--- src/rtl/uart_rx_fifo.sv ---
// rtl/uart_rx_fifo.sv - oversampling 8N1 UART receiver with a small receive FIFO
module uart_rx_fifo #(
  parameter int CLKS_PER_BIT = 868,
  parameter int FIFO_DEPTH   = 4
) (
  input  logic                          clk,
  input  logic                          reset_n,
  input  logic                          uart_rx,
  output logic [7:0]                    rx_data,
  output logic                          rx_valid,
  input  logic                          rx_ready,
  output logic                          rx_busy,
  output logic                          frame_err,
  output logic                          overrun,
  output logic [$clog2(FIFO_DEPTH):0]   fifo_count
);

  localparam int CNT_W  = $clog2(CLKS_PER_BIT);
  localparam int PTR_W  = $clog2(FIFO_DEPTH);
  localparam int OCC_W  = PTR_W + 1;

  // Half a bit lands the first sample mid start bit; full bits step mid-bit to mid-bit.
  localparam logic [CNT_W-1:0] HALF_LOAD = CNT_W'(CLKS_PER_BIT / 2 - 1);
  localparam logic [CNT_W-1:0] FULL_LOAD = CNT_W'(CLKS_PER_BIT - 1);
  localparam logic [OCC_W-1:0] DEPTH_C   = OCC_W'(FIFO_DEPTH);

  typedef enum logic [1:0] {
    IDLE,
    START,
    DATA,
    STOP
  } state_t;

  // Synchroniser and edge-detect registers
  logic sync1;
  logic sync2;
  logic sync_prev;
  logic start_edge;

  // Receiver FSM state and datapath
  state_t           state;
  state_t           state_n;
  logic [CNT_W-1:0] baud_cnt;
  logic [CNT_W-1:0] baud_n;
  logic [2:0]       bit_idx;
  logic [2:0]       bit_n;
  logic [7:0]       shift_reg;
  logic [7:0]       shift_n;
  logic             baud_done;
  logic             push_req;
  logic             ferr_n;

  // FIFO storage and bookkeeping
  logic [7:0]       mem [FIFO_DEPTH];
  logic [PTR_W-1:0] wr_ptr;
  logic [PTR_W-1:0] rd_ptr;
  logic [PTR_W-1:0] wr_n;
  logic [PTR_W-1:0] rd_n;
  logic [OCC_W-1:0] count;
  logic [OCC_W-1:0] count_n;
  logic             full;
  logic             push;
  logic             pop;
  logic             ovr_n;
  logic [7:0]       head_n;

  // Two-flop synchroniser plus a history flop; presets to idle-high so reset never fakes a start edge
  always_ff @(posedge clk) begin
    if (!reset_n) begin
      sync1     <= 1'b1;
      sync2     <= 1'b1;
      sync_prev <= 1'b1;
    end else begin
      sync1     <= uart_rx;
      sync2     <= sync1;
      sync_prev <= sync2;
    end
  end

  assign start_edge = sync_prev & ~sync2;
  assign baud_done  = (baud_cnt == '0);

  // Receiver state, baud counter, bit index and shift register
  always_ff @(posedge clk) begin
    if (!reset_n) begin
      state     <= IDLE;
      baud_cnt  <= '0;
      bit_idx   <= '0;
      shift_reg <= '0;
    end else begin
      state     <= state_n;
      baud_cnt  <= baud_n;
      bit_idx   <= bit_n;
      shift_reg <= shift_n;
    end
  end

  // Next-state logic: every sample is taken when the baud counter reaches zero
  always_comb begin
    state_n  = state;
    baud_n   = baud_cnt;
    bit_n    = bit_idx;
    shift_n  = shift_reg;
    push_req = 1'b0;
    ferr_n   = 1'b0;
    case (state)
      IDLE: begin
        if (start_edge) begin
          baud_n  = HALF_LOAD;
          state_n = START;
        end
      end
      START: begin
        if (baud_done) begin
          if (sync2) begin
            // Line already back high mid start bit: treat as a glitch, silently
            state_n = IDLE;
          end else begin
            baud_n  = FULL_LOAD;
            bit_n   = '0;
            state_n = DATA;
          end
        end else begin
          baud_n = baud_cnt - CNT_W'(1);
        end
      end
      DATA: begin
        if (baud_done) begin
          shift_n[bit_idx] = sync2;
          baud_n           = FULL_LOAD;
          if (bit_idx == 3'd7) begin
            state_n = STOP;
          end else begin
            bit_n = bit_idx + 3'd1;
          end
        end else begin
          baud_n = baud_cnt - CNT_W'(1);
        end
      end
      STOP: begin
        if (baud_done) begin
          // Leave for IDLE right at mid stop bit so the next start edge is never missed
          state_n = IDLE;
          if (!sync2) begin
            ferr_n = 1'b1;
          end else begin
            push_req = 1'b1;
          end
        end else begin
          baud_n = baud_cnt - CNT_W'(1);
        end
      end
      default: state_n = IDLE;
    endcase
  end

  assign rx_busy  = (state != IDLE);
  assign rx_valid = (count != '0);
  assign full     = (count == DEPTH_C);
  assign pop      = rx_valid & rx_ready;
  // A full FIFO still takes the byte when the consumer frees a slot in the same cycle
  assign push     = push_req & (~full | pop);
  assign ovr_n    = push_req & full & ~pop;
  assign wr_n     = wr_ptr + PTR_W'(push);
  assign rd_n     = rd_ptr + PTR_W'(pop);

  // Occupancy after this cycle's push and pop
  always_comb begin
    count_n = count;
    case ({push, pop})
      2'b10:   count_n = count + OCC_W'(1);
      2'b01:   count_n = count - OCC_W'(1);
      default: count_n = count;
    endcase
  end

  // Head value after this cycle; a byte pushed into an otherwise empty FIFO bypasses storage
  always_comb begin
    head_n = rx_data;
    if (count_n != '0) begin
      if (push && (wr_ptr == rd_n)) begin
        head_n = shift_reg;
      end else begin
        head_n = mem[rd_n];
      end
    end
  end

  // FIFO storage write port
  always_ff @(posedge clk) begin
    if (push) begin
      mem[wr_ptr] <= shift_reg;
    end
  end

  // FIFO pointers, occupancy, registered head and the one-cycle status pulses
  always_ff @(posedge clk) begin
    if (!reset_n) begin
      wr_ptr    <= '0;
      rd_ptr    <= '0;
      count     <= '0;
      rx_data   <= '0;
      frame_err <= 1'b0;
      overrun   <= 1'b0;
    end else begin
      wr_ptr    <= wr_n;
      rd_ptr    <= rd_n;
      count     <= count_n;
      rx_data   <= head_n;
      frame_err <= ferr_n;
      overrun   <= ovr_n;
    end
  end

  assign fifo_count = count;

endmodule

--- config.mk ---
export PLATFORM = ihp-sg13g2
export DESIGN_NAME = uart_rx_fifo
export DESIGN_NICKNAME = d
export VERILOG_FILES = /design/src/rtl/uart_rx_fifo.sv
export SDC_FILE = /design/constraint.sdc
export NUM_CORES = 1
export LEC_CHECK = 0
export ABC_AREA = 1
export BUFFER_PORTS_ARGS = -buffer_cell sg13g2_buf_2
export CORE_MARGIN = 22
export CORE_UTILIZATION = 60
export DETAILED_ROUTE_END_ITERATION = 6
export PLACE_DENSITY = 0.81
export SYNTH_ARGS = -nofsm -noshare
export SYNTH_HDL_FRONTEND = slang
export SYNTH_SLANG_ARGS = --single-unit
--- constraint.sdc ---
create_clock -name clk -period 2.8 [get_ports clk]
set_clock_uncertainty 0.05 [all_clocks]
set_input_delay 0.28 -clock clk [delete_from_list [all_inputs] [get_ports clk]]
set_output_delay 0.28 -clock clk [all_outputs]
set_load 0.01 [all_outputs]
-- After elaboration in Yosys (flattened, before gate mapping)
Memories as Yosys holds them, arrays and structs flattened. A register that Yosys moved wholly into a read port is not among the register bits.
Cells that the tools add are included.
- bitwise gates (word level): 9
- reductions and logical operators: 13
- add/sub/neg operators: 6
- equality and inequality tests: 16
- multiplexer cells: 28
- magnitude comparators: 2
- operator list (cell ; count):
    $mux 10 ; 5
    $pmux 10 s4 ; 1
    $ne 2x2->1 const B ; 8
    $mux 2 ; 6
    $mux 3 ; 4
    $pmux 3 s2 ; 2
    $logic_not 10->1 ; 1
    $reduce_and 5->1 ; 2
    $sub 10x1->10 const B ; 1
    $bwmux 8 ; 1
    $pmux 2 s4 ; 1
    $mux 1 ; 7
    $add 3x1->3 const B ; 2
    $eq 2x2->1 const B ; 3
    $eq 3x3->1 const B ; 2
    $reduce_and 3->1 ; 2
    $reduce_bool 3->1 ; 2
    $and 1x1->1 ; 5
    $add 2x1->2 ; 2
    $eq 2x1->1 const B ; 2
    $lt 3x4->1 const B ; 1
    $reduce_bool 2->1 ; 2
    $demux 1 s3 ; 1
    $ge 3x1->1 const B ; 1
    8 further kinds ; 10
- memory bits (writable): 32
- output and inout port bits: 15
- register bits after elaboration: 35
- memories: 1
- input bits: 4
- logic and storage cells: 87
- memory list (memory ; depth ; width ; rd ports ; clocked after Yosys merged registers in ; wr ports ; line ; source):
    mem ; 4 ; 8 ; 1 ; 1 ; 1 ; 54 ; logic [7:0] mem [FIFO_DEPTH];

-- Logic depth before layout (Yosys ltp)
Gate-level depths: netlist (run 1).
- word-level depth: 7
- depth in mapped cells: 15
- depth with buffers taken out: 14

-- Worst setup path after synthesis (run 1)
Ideal clock, no wire load.
- kind: reg2reg
- from: reg baud_cnt[0]
- to: reg rx_data[2], read port of mem
- setup slack: 1.085 ns
- arrival time: 1.548 ns
- stages on the path, launching flop included: 14
- clock period less this slack: 1.715 ns
- data required time: 2.632 ns
- setup time: 0.118 ns
- path buffers: 2
- cells stage by stage: dfrbpq_1 > nor2_2 > nand4_1 > nor3_2 > nand4_1 > buf_4 > nor3_2 > inv_1 > nor3_2 > buf_8 > nor2_1 > a21oi_1 > nand2_1 > nor2b_1
- cells in the longest elaborated chain, start to end: 7
- elaborated cells on any way between the ends: 8
- classes of those cells: 2 x eq/ne; 3 x mux; 1 x bitwise; 2 x reduce/logical
- RTL lines (element ; line ; source):
    start, declared ; 43 ; logic [CNT_W-1:0] baud_cnt;
    start signal, assigned ; 92 ; baud_cnt <= baud_n;
    $logic_not 10->1 (*) ; 81 ; assign baud_done = (baud_cnt == '0);
    $mux 1 (*) ; 141 ; if (baud_done) begin
    $mux 1 (*) ; 106 ; case (state)
    $and 1x1->1 (*) ; 162 ; assign push = push_req & (~full | pop);
    $eq 2x1->1 or $eq 2x2->1 (tied branches) ; 170 ; case ({push, pop})
    $pmux 3 s2 (*) ; 170 ;
    $reduce_bool 3->1 (*) ; 180 ; if (count_n != '0) begin
    end, declared ; 9 ; output logic [7:0] rx_data,
Every way passes the cells marked *; elsewhere a longest branch is shown, timed or not.
A chain may end at the register's enable or synchronous reset.

-- Final worst setup path (run 1)
- from: reg baud_cnt[1]
- to: reg rx_data[0], read port of mem
The elaborated chain is that of the path after synthesis.

==> results of run 1 <==
cell families after synthesis:
| family | synth area share, % |
|---|---|
| AND/OR/NAND/NOR | 20.2 |
| AO/OA/AOI/OAI | 15.9 |
| buffers and inverters | 6.90 |
| flip-flops | 53.9 |
| multiplexers | 2.13 |
| XOR/XNOR | 0.852 |
| other | 0.107 |
cell type report:
type                    count  share of cell area (%)
tie cells                  75                    6.84
flip-flops and latches     75                    46.1
multi-input cells         295                    33.4
repair buffers             41                    4.15
inverters                  61                    4.19
clock buffers              17                    4.92
clock inverters             5                   0.342
worst max-delay path by stage:
stage | start | endpoint | slack (ps) | depth (start not counted)
6_report | baud_cnt[1]$_SDFFE_PN0P_ | rx_data[0]$_SDFFE_PN0P_ | 550 | 14
5_1_grt | baud_cnt[1]$_SDFFE_PN0P_ | rx_data[3]$_SDFFE_PN0P_ | 310 | 14
4_1_cts | baud_cnt[1]$_SDFFE_PN0P_ | rx_data[3]$_SDFFE_PN0P_ | 580 | 14
3_5_place_dp | baud_cnt[1]$_SDFFE_PN0P_ | rx_data[3]$_SDFFE_PN0P_ | 620 | 14
3_3_place_gp | baud_cnt[0]$_SDFFE_PN0P_ | rx_data[0]$_SDFFE_PN0P_ | 740 | 13
2_1_floorplan | baud_cnt[0]$_SDFFE_PN0P_ | rx_data[2]$_SDFFE_PN0P_ | 1080 | 13
synth_stat cells (all sizes together) (8+ instances only):
master and instances:
nor2 40, inv 61, a21oi 46, nor3 9, mux2 8, o21ai 63, nand3 19, dfrbpq 75
nor2b 8, nand2 77, buf 15
worst reg2reg max path, stage delays in order (launching register included):
cell and delay (ps):
dfrbpq_1 190, nor2_2 90, nand4_1 230, nor3_2 210, nand4_1 180, buf_1 170
nor2_2 90, nand3_1 160, nand2_2 70, xnor2_1 100, nor2_2 100, buf_1 170
nand2_2 160, nand2_1 60, nor2b_1 90
power groups by stage:
stage	Combinational, mW	Sequential (mW)	Clock, mW
3_5_place_dp	0.914	1.68	0
5_1_grt	1.03	1.67	0.762
6_report	0.927	1.67	0.713
3_3_place_gp	0.881	1.68	0
4_1_cts	0.921	1.67	0.722
2_1_floorplan	0.688	1.68	0
through the flow:
| stage | instances | area [µm²] | power [mW] | hold slack [ps] | setup slack, ps |
|---|---|---|---|---|---|
| final | 569 | 7960 | 3.31 | 52.4 | 552 |
| after CTS | 569 | 7960 | 3.31 | 44.0 | 581 |
| after global routing | 569 | 7960 | 3.47 | 24.0 | 305 |
| after global placement | 547 | 7540 | 2.56 | 227 | 743 |
| after detailed placement | 547 | 7540 | 2.59 | 232 | 625 |
| after floorplan | 521 | 7350 | 2.36 | 203 | 1080 |
per-layer routing:
| layer | vias to the layer above | share of wire [%] |
|---|---|---|
| Metal5 | - | 0 |
| Metal4 | 0 | 3.4 |
| Metal3 | 79 | 39 |
| Metal2 | 1374 | 57 |
| Metal1 | 1690 | - |
==> qor.csv, run 1 <==
metric,value,unit
p_clk_share,21.6,%
max_slew_margin,86.6,%
reg_top3,"mem: 32 flops, baud_cnt: 10 flops",
ios,19,
synth_top_cell_by_area,dfrbpq_1,
end_kind,flip-flop,
worst_pin_slew,336,ps
min_from,uart_rx,
layout_worst_path_cycle_share,80.3,%
root_buffer,buf_4,
busiest_layer,Metal2,
hold_viol_final,0,
cp_data_arrival_time,2410,ps
fmax,445,MHz
cts_max_level,4,
vias,3143,
syn_inst,447,
pwr-share-seq,50.4,%
min_path_cells,2,
fin_setup_tns,0,ps
powerDensity,415,mW/mm²
final_cell_mix,"dfrbpq_1, tiehi, nand2_1",
syn_area_per_cell,15.2,µm²
path_class,reg2reg,
crit_family,simple AND/OR/NAND/NOR gates,
wl,11.4,mm
nets,570,
fill_cells,535,
r2r_start,baud_cnt[1]$_SDFFE_PN0P_,
drive_above_1_share,8.61,%
grt_pass1_wl,18.5,mm
ir_drop,6.49,mV
crit_required,2960,ps
drv_cap,0,
start_util,60.7,%
final-setup-viol-count,0,
first_pass_iters,4,
diodes,0,
first_iter_violations,206,
viasPerCell,5.52,
ys_top_cells_by_area,"dfrbpq_1, o21ai_1, nand2_1",
clk_latency,330,ps
layout_min_cycle_time,2250,ps
dr_wl_metal4,392,µm
p_leak,242,nW
die_area,0.0227,mm²
internal_power,2.42,mW
wl_metal2,6.55,mm
p_sw,889,µW
synthDominantCellAreaShare,53.9,%
antenna_found_initial,0,
drv_fanout,1,
worst_r2r_path_depth,14,
start_kind,flip-flop,
fin_util,70.9,%
syn_to_final_growth,16.9,%
path_clk_slew,30,ps
rsz0062_at_grt,no,
cts-buffers-inserted,17,
reg2reg_slack,550,ps
critical_path.max_fanout,8,
cp_slowest_stage_delay,230,ps
grt_util_metal3,10.1,%
grt_usage,7.32,%
crit_slowest_cell,nand4_1,
maxSlewViolCount,0,
ant_nets,0,
wl_metal3,4.46,mm
grt_pass1_vias,3154,
sw_frac_of_total,26.9,%
tritoncts,built,
grtUsagemetal2,20.2,%
synth_area,0.00681,mm²
core,0.0112,mm²
n_tap_cell,0,
cp_common_cell,nor2_2,
synthFlopType,dfrbpq_1,
die_w,151,µm
io_buffers,18,
largest_reg_flops,32,
regArea,0.00367,mm²
cts_sinks,75,
timing.rr.end,rx_data[0]$_SDFFE_PN0P_,
drc,0,
synth.distinct_cells,28,
holdBufCountCts,0,
largest-register,mem,
post_drt_wl_per_cell,20.0,µm
status,"complete, but fails checks",
rows,28,
violations,max-fanout violations,
place.detailed.hpwl,8.78,mm
cts_resized,0,
overflow,0,
fp.dieH,151,µm
synth_seq_cells,75,
metal4_usage,0.294,%
power_frac_comb,28.0,%
multi_input_area,0.00266,mm²
worstPathCellList,nor2_2 -> nand4_1 -> nor3_2 -> nand4_1 -> buf_1 -> nor2_2 -> nand3_1 -> nand2_2 -> xnor2_1 -> nor2_2 -> buf_1 -> nand2_2 -> nand2_1 -> nor2b_1,
path_buf_inv,2,
cts_buffer_depth,2,
worstHoldEndpoint,sync1$_SDFF_PN1_,
gp_congestion,0.471,
hp-class,in2reg,
postCtsSetupBuffers,0,
ys_seq_area_share,53.9,%
synth_warnings,1,
grt_start_max_net_pins,17,
Note: power is estimated with default switching activity, not from simulation.
==> inputs of run 2 (changes only) <==
==> constraint.sdc (replaced) <==
create_clock -name clk -period 2.3 [get_ports clk]
set_clock_uncertainty 0.05 [all_clocks]
set_input_delay 0.23 -clock clk [delete_from_list [all_inputs] [get_ports clk]]
set_output_delay 0.23 -clock clk [all_outputs]
set_load 0.01 [all_outputs]
==> run 2 against run 1 <==
Hold slack lost 9.5 ps. Largest cell class unchanged. The run still ends with max-fanout violations unresolved. Design area up 0.34%. Die area unchanged. Final cell count grew 0.35%. Clock power rose by 21%. Non-clock buffer count up 2. Highest routed layer unchanged. First-iteration DRC count is 12% lower. Critical path depth increased by 1.
==> qor.csv, run 2 (synthesis gave the netlist of run 1 again) <==
metric,value,unit,change
worst_r2r_path_depth,15,,+1
fp.dieH,151,µm,unchanged
final_cell_mix,"dfrbpq_1, tiehi, nand2_1",,
worstPathCellList,nor2_2 -> nand4_1 -> nor3_2 -> nand4_1 -> buf_2 -> nor2_2 -> nand3_1 -> a21oi_1 -> nand2_1 -> nand2_1 -> nand2_2 -> buf_1 -> nand3_1 -> nand2_1 -> nor2b_1,,
diodes,0,,unchanged
cp_data_arrival_time,2180,ps,-230 ps
cts-buffers-inserted,17,,unchanged
largest_reg_flops,32,,unchanged
cp_slowest_stage_delay,230,ps,about the same
path_buf_inv,2,,unchanged
pre_cts_slack,307,ps,-317 ps
powerDensity,503,mW/mm²,+21%
crit_required,2450,ps,-510 ps
hold_viol_final,0,,unchanged
path_clk_slew,30,ps,about the same
crit_family,simple AND/OR/NAND/NOR gates,,
drv_fanout,1,,unchanged
min_path_cells,3,,+1
ant_nets,0,,unchanged
r2r_start,baud_cnt[1]$_SDFFE_PN0P_,,
cts_max_level,4,,unchanged
die_area,0.0227,mm²,unchanged
worst_pin_slew,326,ps,-9.95 ps
fin_cells,571,,+0.35%
rsz0062_at_grt,no,,
final-setup-viol-count,0,,unchanged
start_kind,flip-flop,,
drive_above_1_share,8.93,%,+0.32 points
syn_to_final_growth,17.3,%,
largest-register,mem,,
tritoncts,built,,
min_from,reset_n,,
grt_usage,7.21,%,-0.11 points
cts_sinks,75,,unchanged
fmax,494,MHz,+11%
ir_drop,8.90,mV,+37%
hp-class,in2reg,,
fin_setup_tns,0,ps,unchanged
fin_util,71.2,%,+0.24 points
critical_path.max_fanout,6,,-2
vias,3221,,+2.5%
grt_start_max_net_pins,17,,unchanged
multi_input_area,0.00266,mm²,unchanged
regArea,0.00367,mm²,unchanged
overflow,0,,unchanged
first_iter_violations,181,,-12%
ios,19,,unchanged
reg2reg_slack,280,ps,-280 ps
grt_pass1_vias,3096,,-1.8%
dr_wl_metal4,808,µm,+110%
core,0.0112,mm²,unchanged
grt_pass1_wl,18.2,mm,-1.9%
max_slew_margin,87.0,%,+0.40 points
place_inst,547,,unchanged
timing.rr.end,rx_data[3]$_SDFFE_PN0P_,,
root_buffer,buf_4,,
hold_ws,42.9,ps,-9.53 ps
path_class,reg2reg,,
nets,572,,+0.35%
start_util,60.7,%,unchanged
violations,max-fanout violations,,
layout_worst_path_cycle_share,88.0,%,+7.8 points
p_leak,242,nW,about the same
viasPerCell,5.64,,+2.1%
n_tap_cell,0,,unchanged
place.detailed.hpwl,8.57,mm,-2.3%
drc,0,,unchanged
wl_metal3,4.37,mm,-1.9%
antenna_found_initial,0,,unchanged
rows,28,,unchanged
first_pass_iters,4,,unchanged
status,"complete, but fails checks",,
die_w,151,µm,unchanged
crit_slowest_cell,nand4_1,,
reg_top3,"mem: 32 flops, baud_cnt: 10 flops",,
fill_cells,529,,-1.1%
worstHoldEndpoint,bit_idx[0]$_SDFFE_PN0P_,,
cp_common_cell,nand2_1,,
io_buffers,18,,unchanged
gp_congestion,0.471,,about the same
post_drt_wl_per_cell,19.6,µm,-2.3%
maxSlewViolCount,0,,unchanged
wl_metal2,6.00,mm,-8.4%
layout_min_cycle_time,2020,ps,-223 ps
end_kind,flip-flop,,
wl,11.2,mm,-1.9%
cts_buffer_depth,2,,unchanged
clk_latency,330,ps,about the same
setup_ws,275,ps,-277 ps
cts_resized,0,,unchanged
drv_cap,0,,unchanged
[run 2: cell count changes in the layout (fill, tap and decap cells not counted), sizes merged]
cell and change:
buf +1, dlygate4sd3 +1
[run 2: tightest hold or removal path, cell delays in order]
cell     delay, ps
buf_2           80
o21ai_1         40
nor2_1          40
[run 2: worst max-delay path by stage]
stage,from,end,slack [ps],cells past startpoint
after floorplan,baud_cnt[0]$_SDFFE_PN0P_,rx_data[2]$_SDFFE_PN0P_,580,13
after global placement,baud_cnt[0]$_SDFFE_PN0P_,rx_data[0]$_SDFFE_PN0P_,380,14
after detailed placement,baud_cnt[0]$_SDFFE_PN0P_,mem[1][3]$_DFFE_PP_,310,10
after CTS,baud_cnt[0]$_SDFFE_PN0P_,rx_data[3]$_SDFFE_PN0P_,240,14
after global routing,baud_cnt[1]$_SDFFE_PN0P_,rx_data[0]$_SDFFE_PN0P_,60,15
final,baud_cnt[1]$_SDFFE_PN0P_,rx_data[3]$_SDFFE_PN0P_,280,15
[run 2: cell type report]
cell class	instances	share of cell area [%]
clock buffers	17	4.91
clock inverters	5	0.341
inverters	61	4.18
multi-input cells	295	33.3
flip-flops and latches	75	46.0
tie cells	75	6.81
repair buffers	43	4.47
[run 2: report_power, final]
group	switching, mW	internal (mW)
combinational	0.668	0.458
sequential	0.0632	1.96
clock	0.332	0.529
total	1.06	2.95
[run 2: layer usage]
layer	GRT usage (%)	share of wire (%)	up-vias
Metal1	-	-	1696
Metal2	19.6	54	1410
Metal3	10.4	39	115
Metal4	0	7.2	0
Metal5	0	0	-
[run 2: what timing repair did]
item	CTS	global route
setup endpoints to repair	0	5
hold endpoints to repair	1	0
setup buffers	0	1
hold buffers	1	0
[run 2: metrics by stage]
stage / total power [mW] / area, µm²
detailed placement: 3.15 / 7540
CTS: 4.03 / 7980
global placement: 3.12 / 7540
floorplan: 2.88 / 7350
global route: 4.23 / 7990
finish: 4.02 / 7990
==> inputs of run 3 (changes only) <==
--- a/config.mk
+++ b/config.mk
@@ -7,6 +7,7 @@
 export LEC_CHECK = 0
 export ABC_AREA = 1
 export BUFFER_PORTS_ARGS = -buffer_cell sg13g2_buf_2
+export CORE_ASPECT_RATIO = 1.5
 export CORE_MARGIN = 22
 export CORE_UTILIZATION = 60
 export DETAILED_ROUTE_END_ITERATION = 6
==> run 3 against run 2 <==
The flow still finishes with violations (max-fanout violations). Total power up 1.3%. Hold slack worse by 27 ps. Largest power group unchanged. Largest cell class unchanged. Critical path type unchanged. Wire length up 7.3%.
==> qor.csv, run 3 (synthesis gave the netlist of run 1 again) <==
metric,value,unit,change
status,"complete, but fails checks",,
violations,max-fanout violations,,
reg_top3,"mem: 32 flops, baud_cnt: 10 flops",,
critical_path.max_fanout,7,,+1
io_buffers,18,,unchanged
final-setup-viol-count,0,,unchanged
grt_pass1_wl,19.1,mm,+5.1%
tritoncts,built,,
nets,573,,+0.17%
powerDensity,509,mW/mm²,+1.2%
cts_sinks,75,,unchanged
wl_metal2,7.24,mm,+21%
regArea,0.00367,mm²,unchanged
end_kind,flip-flop,,
p_leak,231,nW,-4.7%
grt_usage,7.51,%,+0.30 points
die_area,0.0229,mm²,+0.85%
gp_congestion,0.479,,+1.7%
antenna_found_initial,0,,unchanged
min_from,reset_n,,
hp-class,in2reg,,
drv_fanout,1,,unchanged
wl_metal3,3.84,mm,-12%
timing.rr.end,rx_data[0]$_SDFFE_PN0P_,,
worst_pin_slew,297,ps,-29.4 ps
clk_latency,330,ps,about the same
start_util,61.0,%,+0.34 points
worst_r2r_path_depth,13,,-2
fill_cells,557,,+5.3%
vias,3299,,+2.4%
grt_util_metal3,8.52,%,-1.8 points
drc,0,,unchanged
first_pass_iters,5,,+1
cp_data_arrival_time,2210,ps,+30 ps
maxSlewViolCount,0,,unchanged
worstHoldEndpoint,sync2$_SDFF_PN1_,,
ant_nets,0,,unchanged
power,4.07,mW,+1.3%
viasPerCell,5.77,,+2.2%
largest-register,mem,,
drive_above_1_share,8.92,%,-0.016 points
final_cell_mix,"dfrbpq_1, tiehi, nand2_1",,
cts-buffers-inserted,17,,unchanged
fin_setup_tns,0,ps,unchanged
grt_start_max_net_pins,17,,unchanged
syn_to_final_growth,17.4,%,about the same
path_class,reg2reg,,
core,0.0112,mm²,-0.55%
layout_min_cycle_time,2040,ps,+16.4 ps
rows,34,,+21%
crit_required,2470,ps,+20 ps
place.detailed.hpwl,9.31,mm,+8.6%
ir_drop,6.20,mV,-30%
hold_viol_final,0,,unchanged
metal4_usage,0.224,%,+0.22 points
layout_worst_path_cycle_share,88.7,%,+0.71 points
fmax,490,MHz,-0.80%
dr_wl_metal4,912,µm,+13%
r2r_start,baud_cnt[0]$_SDFFE_PN0P_,,
pre_cts_slack,222,ps,-85.8 ps
multi_input_area,0.00266,mm²,unchanged
overflow,0,,unchanged
reg2reg_slack,260,ps,-20 ps
start_kind,flip-flop,,
ios,19,,unchanged
n_tap_cell,0,,unchanged
first_iter_violations,286,,+58%
cts_max_level,4,,unchanged
cts_buffer_depth,2,,unchanged
fp.dieH,174,µm,+16%
diodes,0,,unchanged
post_drt_wl_per_cell,21.0,µm,+7.1%
die_w,131,µm,-13%
busiest_layer,Metal2,,
root_buffer,buf_4,,
path_clk_slew,30,ps,about the same
drv_cap,0,,unchanged
setup_ws,259,ps,-16.4 ps
rsz0062_at_grt,no,,
grtUsagemetal2,23.3,%,+3.6 points
grt_pass1_vias,3011,,-2.7%
wl,12.0,mm,+7.3%
min_path_cells,2,,-1
max_slew_margin,88.2,%,+1.2 points
largest_reg_flops,32,,unchanged
run 3: cell types whose count changed in the layout (fill, tap and decap cells not counted):
cell   previous run  this run
buf_1            22        23
run 3: area by class of cell:
type	instances	share of cell area [%]
sequential	75	45.9
multi-input combinational	295	33.3
tie	75	6.81
clock buffer	17	4.90
timing repair buffer	44	4.56
inverter	61	4.18
clock inverter	5	0.340
run 3: how the worst max path moves through the flow:
stage                                   end  slack, ps                      from
floorplan           rx_data[2]$_SDFFE_PN0P_        580  baud_cnt[0]$_SDFFE_PN0P_
global placement    rx_data[0]$_SDFFE_PN0P_        340  baud_cnt[0]$_SDFFE_PN0P_
detailed placement  rx_data[5]$_SDFFE_PN0P_        220  baud_cnt[0]$_SDFFE_PN0P_
CTS                 rx_data[0]$_SDFFE_PN0P_        200  baud_cnt[0]$_SDFFE_PN0P_
global route        rx_data[5]$_SDFFE_PN0P_        110  baud_cnt[0]$_SDFFE_PN0P_
finish              rx_data[0]$_SDFFE_PN0P_        260  baud_cnt[0]$_SDFFE_PN0P_
run 3: power by group:
group	internal, mW	switching [mW]
registers	1.96	0.0641
logic	0.461	0.708
clock network	0.530	0.341
run 3: timing repair:
action | in CTS | in global routing
setup buffers | 0 | 2
setup endpoints to repair | 0 | 6
hold buffers | 1 | 0
hold endpoints to repair | 1 | 0
gates resized for setup | 0 | 0
run 3: layer usage:
layer | vias up | part of all wire (%)
Metal1 | 1700 | -
Metal2 | 1447 | 60
Metal3 | 152 | 32
Metal4 | 0 | 7.6
Metal5 | - | 0
run 3: worst max-delay path: stages (launching register included):
cell	delay, ps
dfrbpq_1	200
nor2_2	90
nand4_1	100
buf_2	120
nor3_2	150
nand4_1	230
nor3_2	210
inv_1	120
nor3_2	160
buf_1	190
nor2_1	70
a21oi_1	100
nand2_1	80
nor2b_1	80
run 3: per-stage QoR:
step	utilization, %	hold WS [ps]	instances	area, µm²
2_1_floorplan	-	203	521	7350
3_3_place_gp	67.6	213	547	7540
3_5_place_dp	67.6	215	547	7540
4_1_cts	71.5	7.32	570	7980
5_1_grt	71.6	0.679	572	8000
6_report	71.6	16.4	572	8000
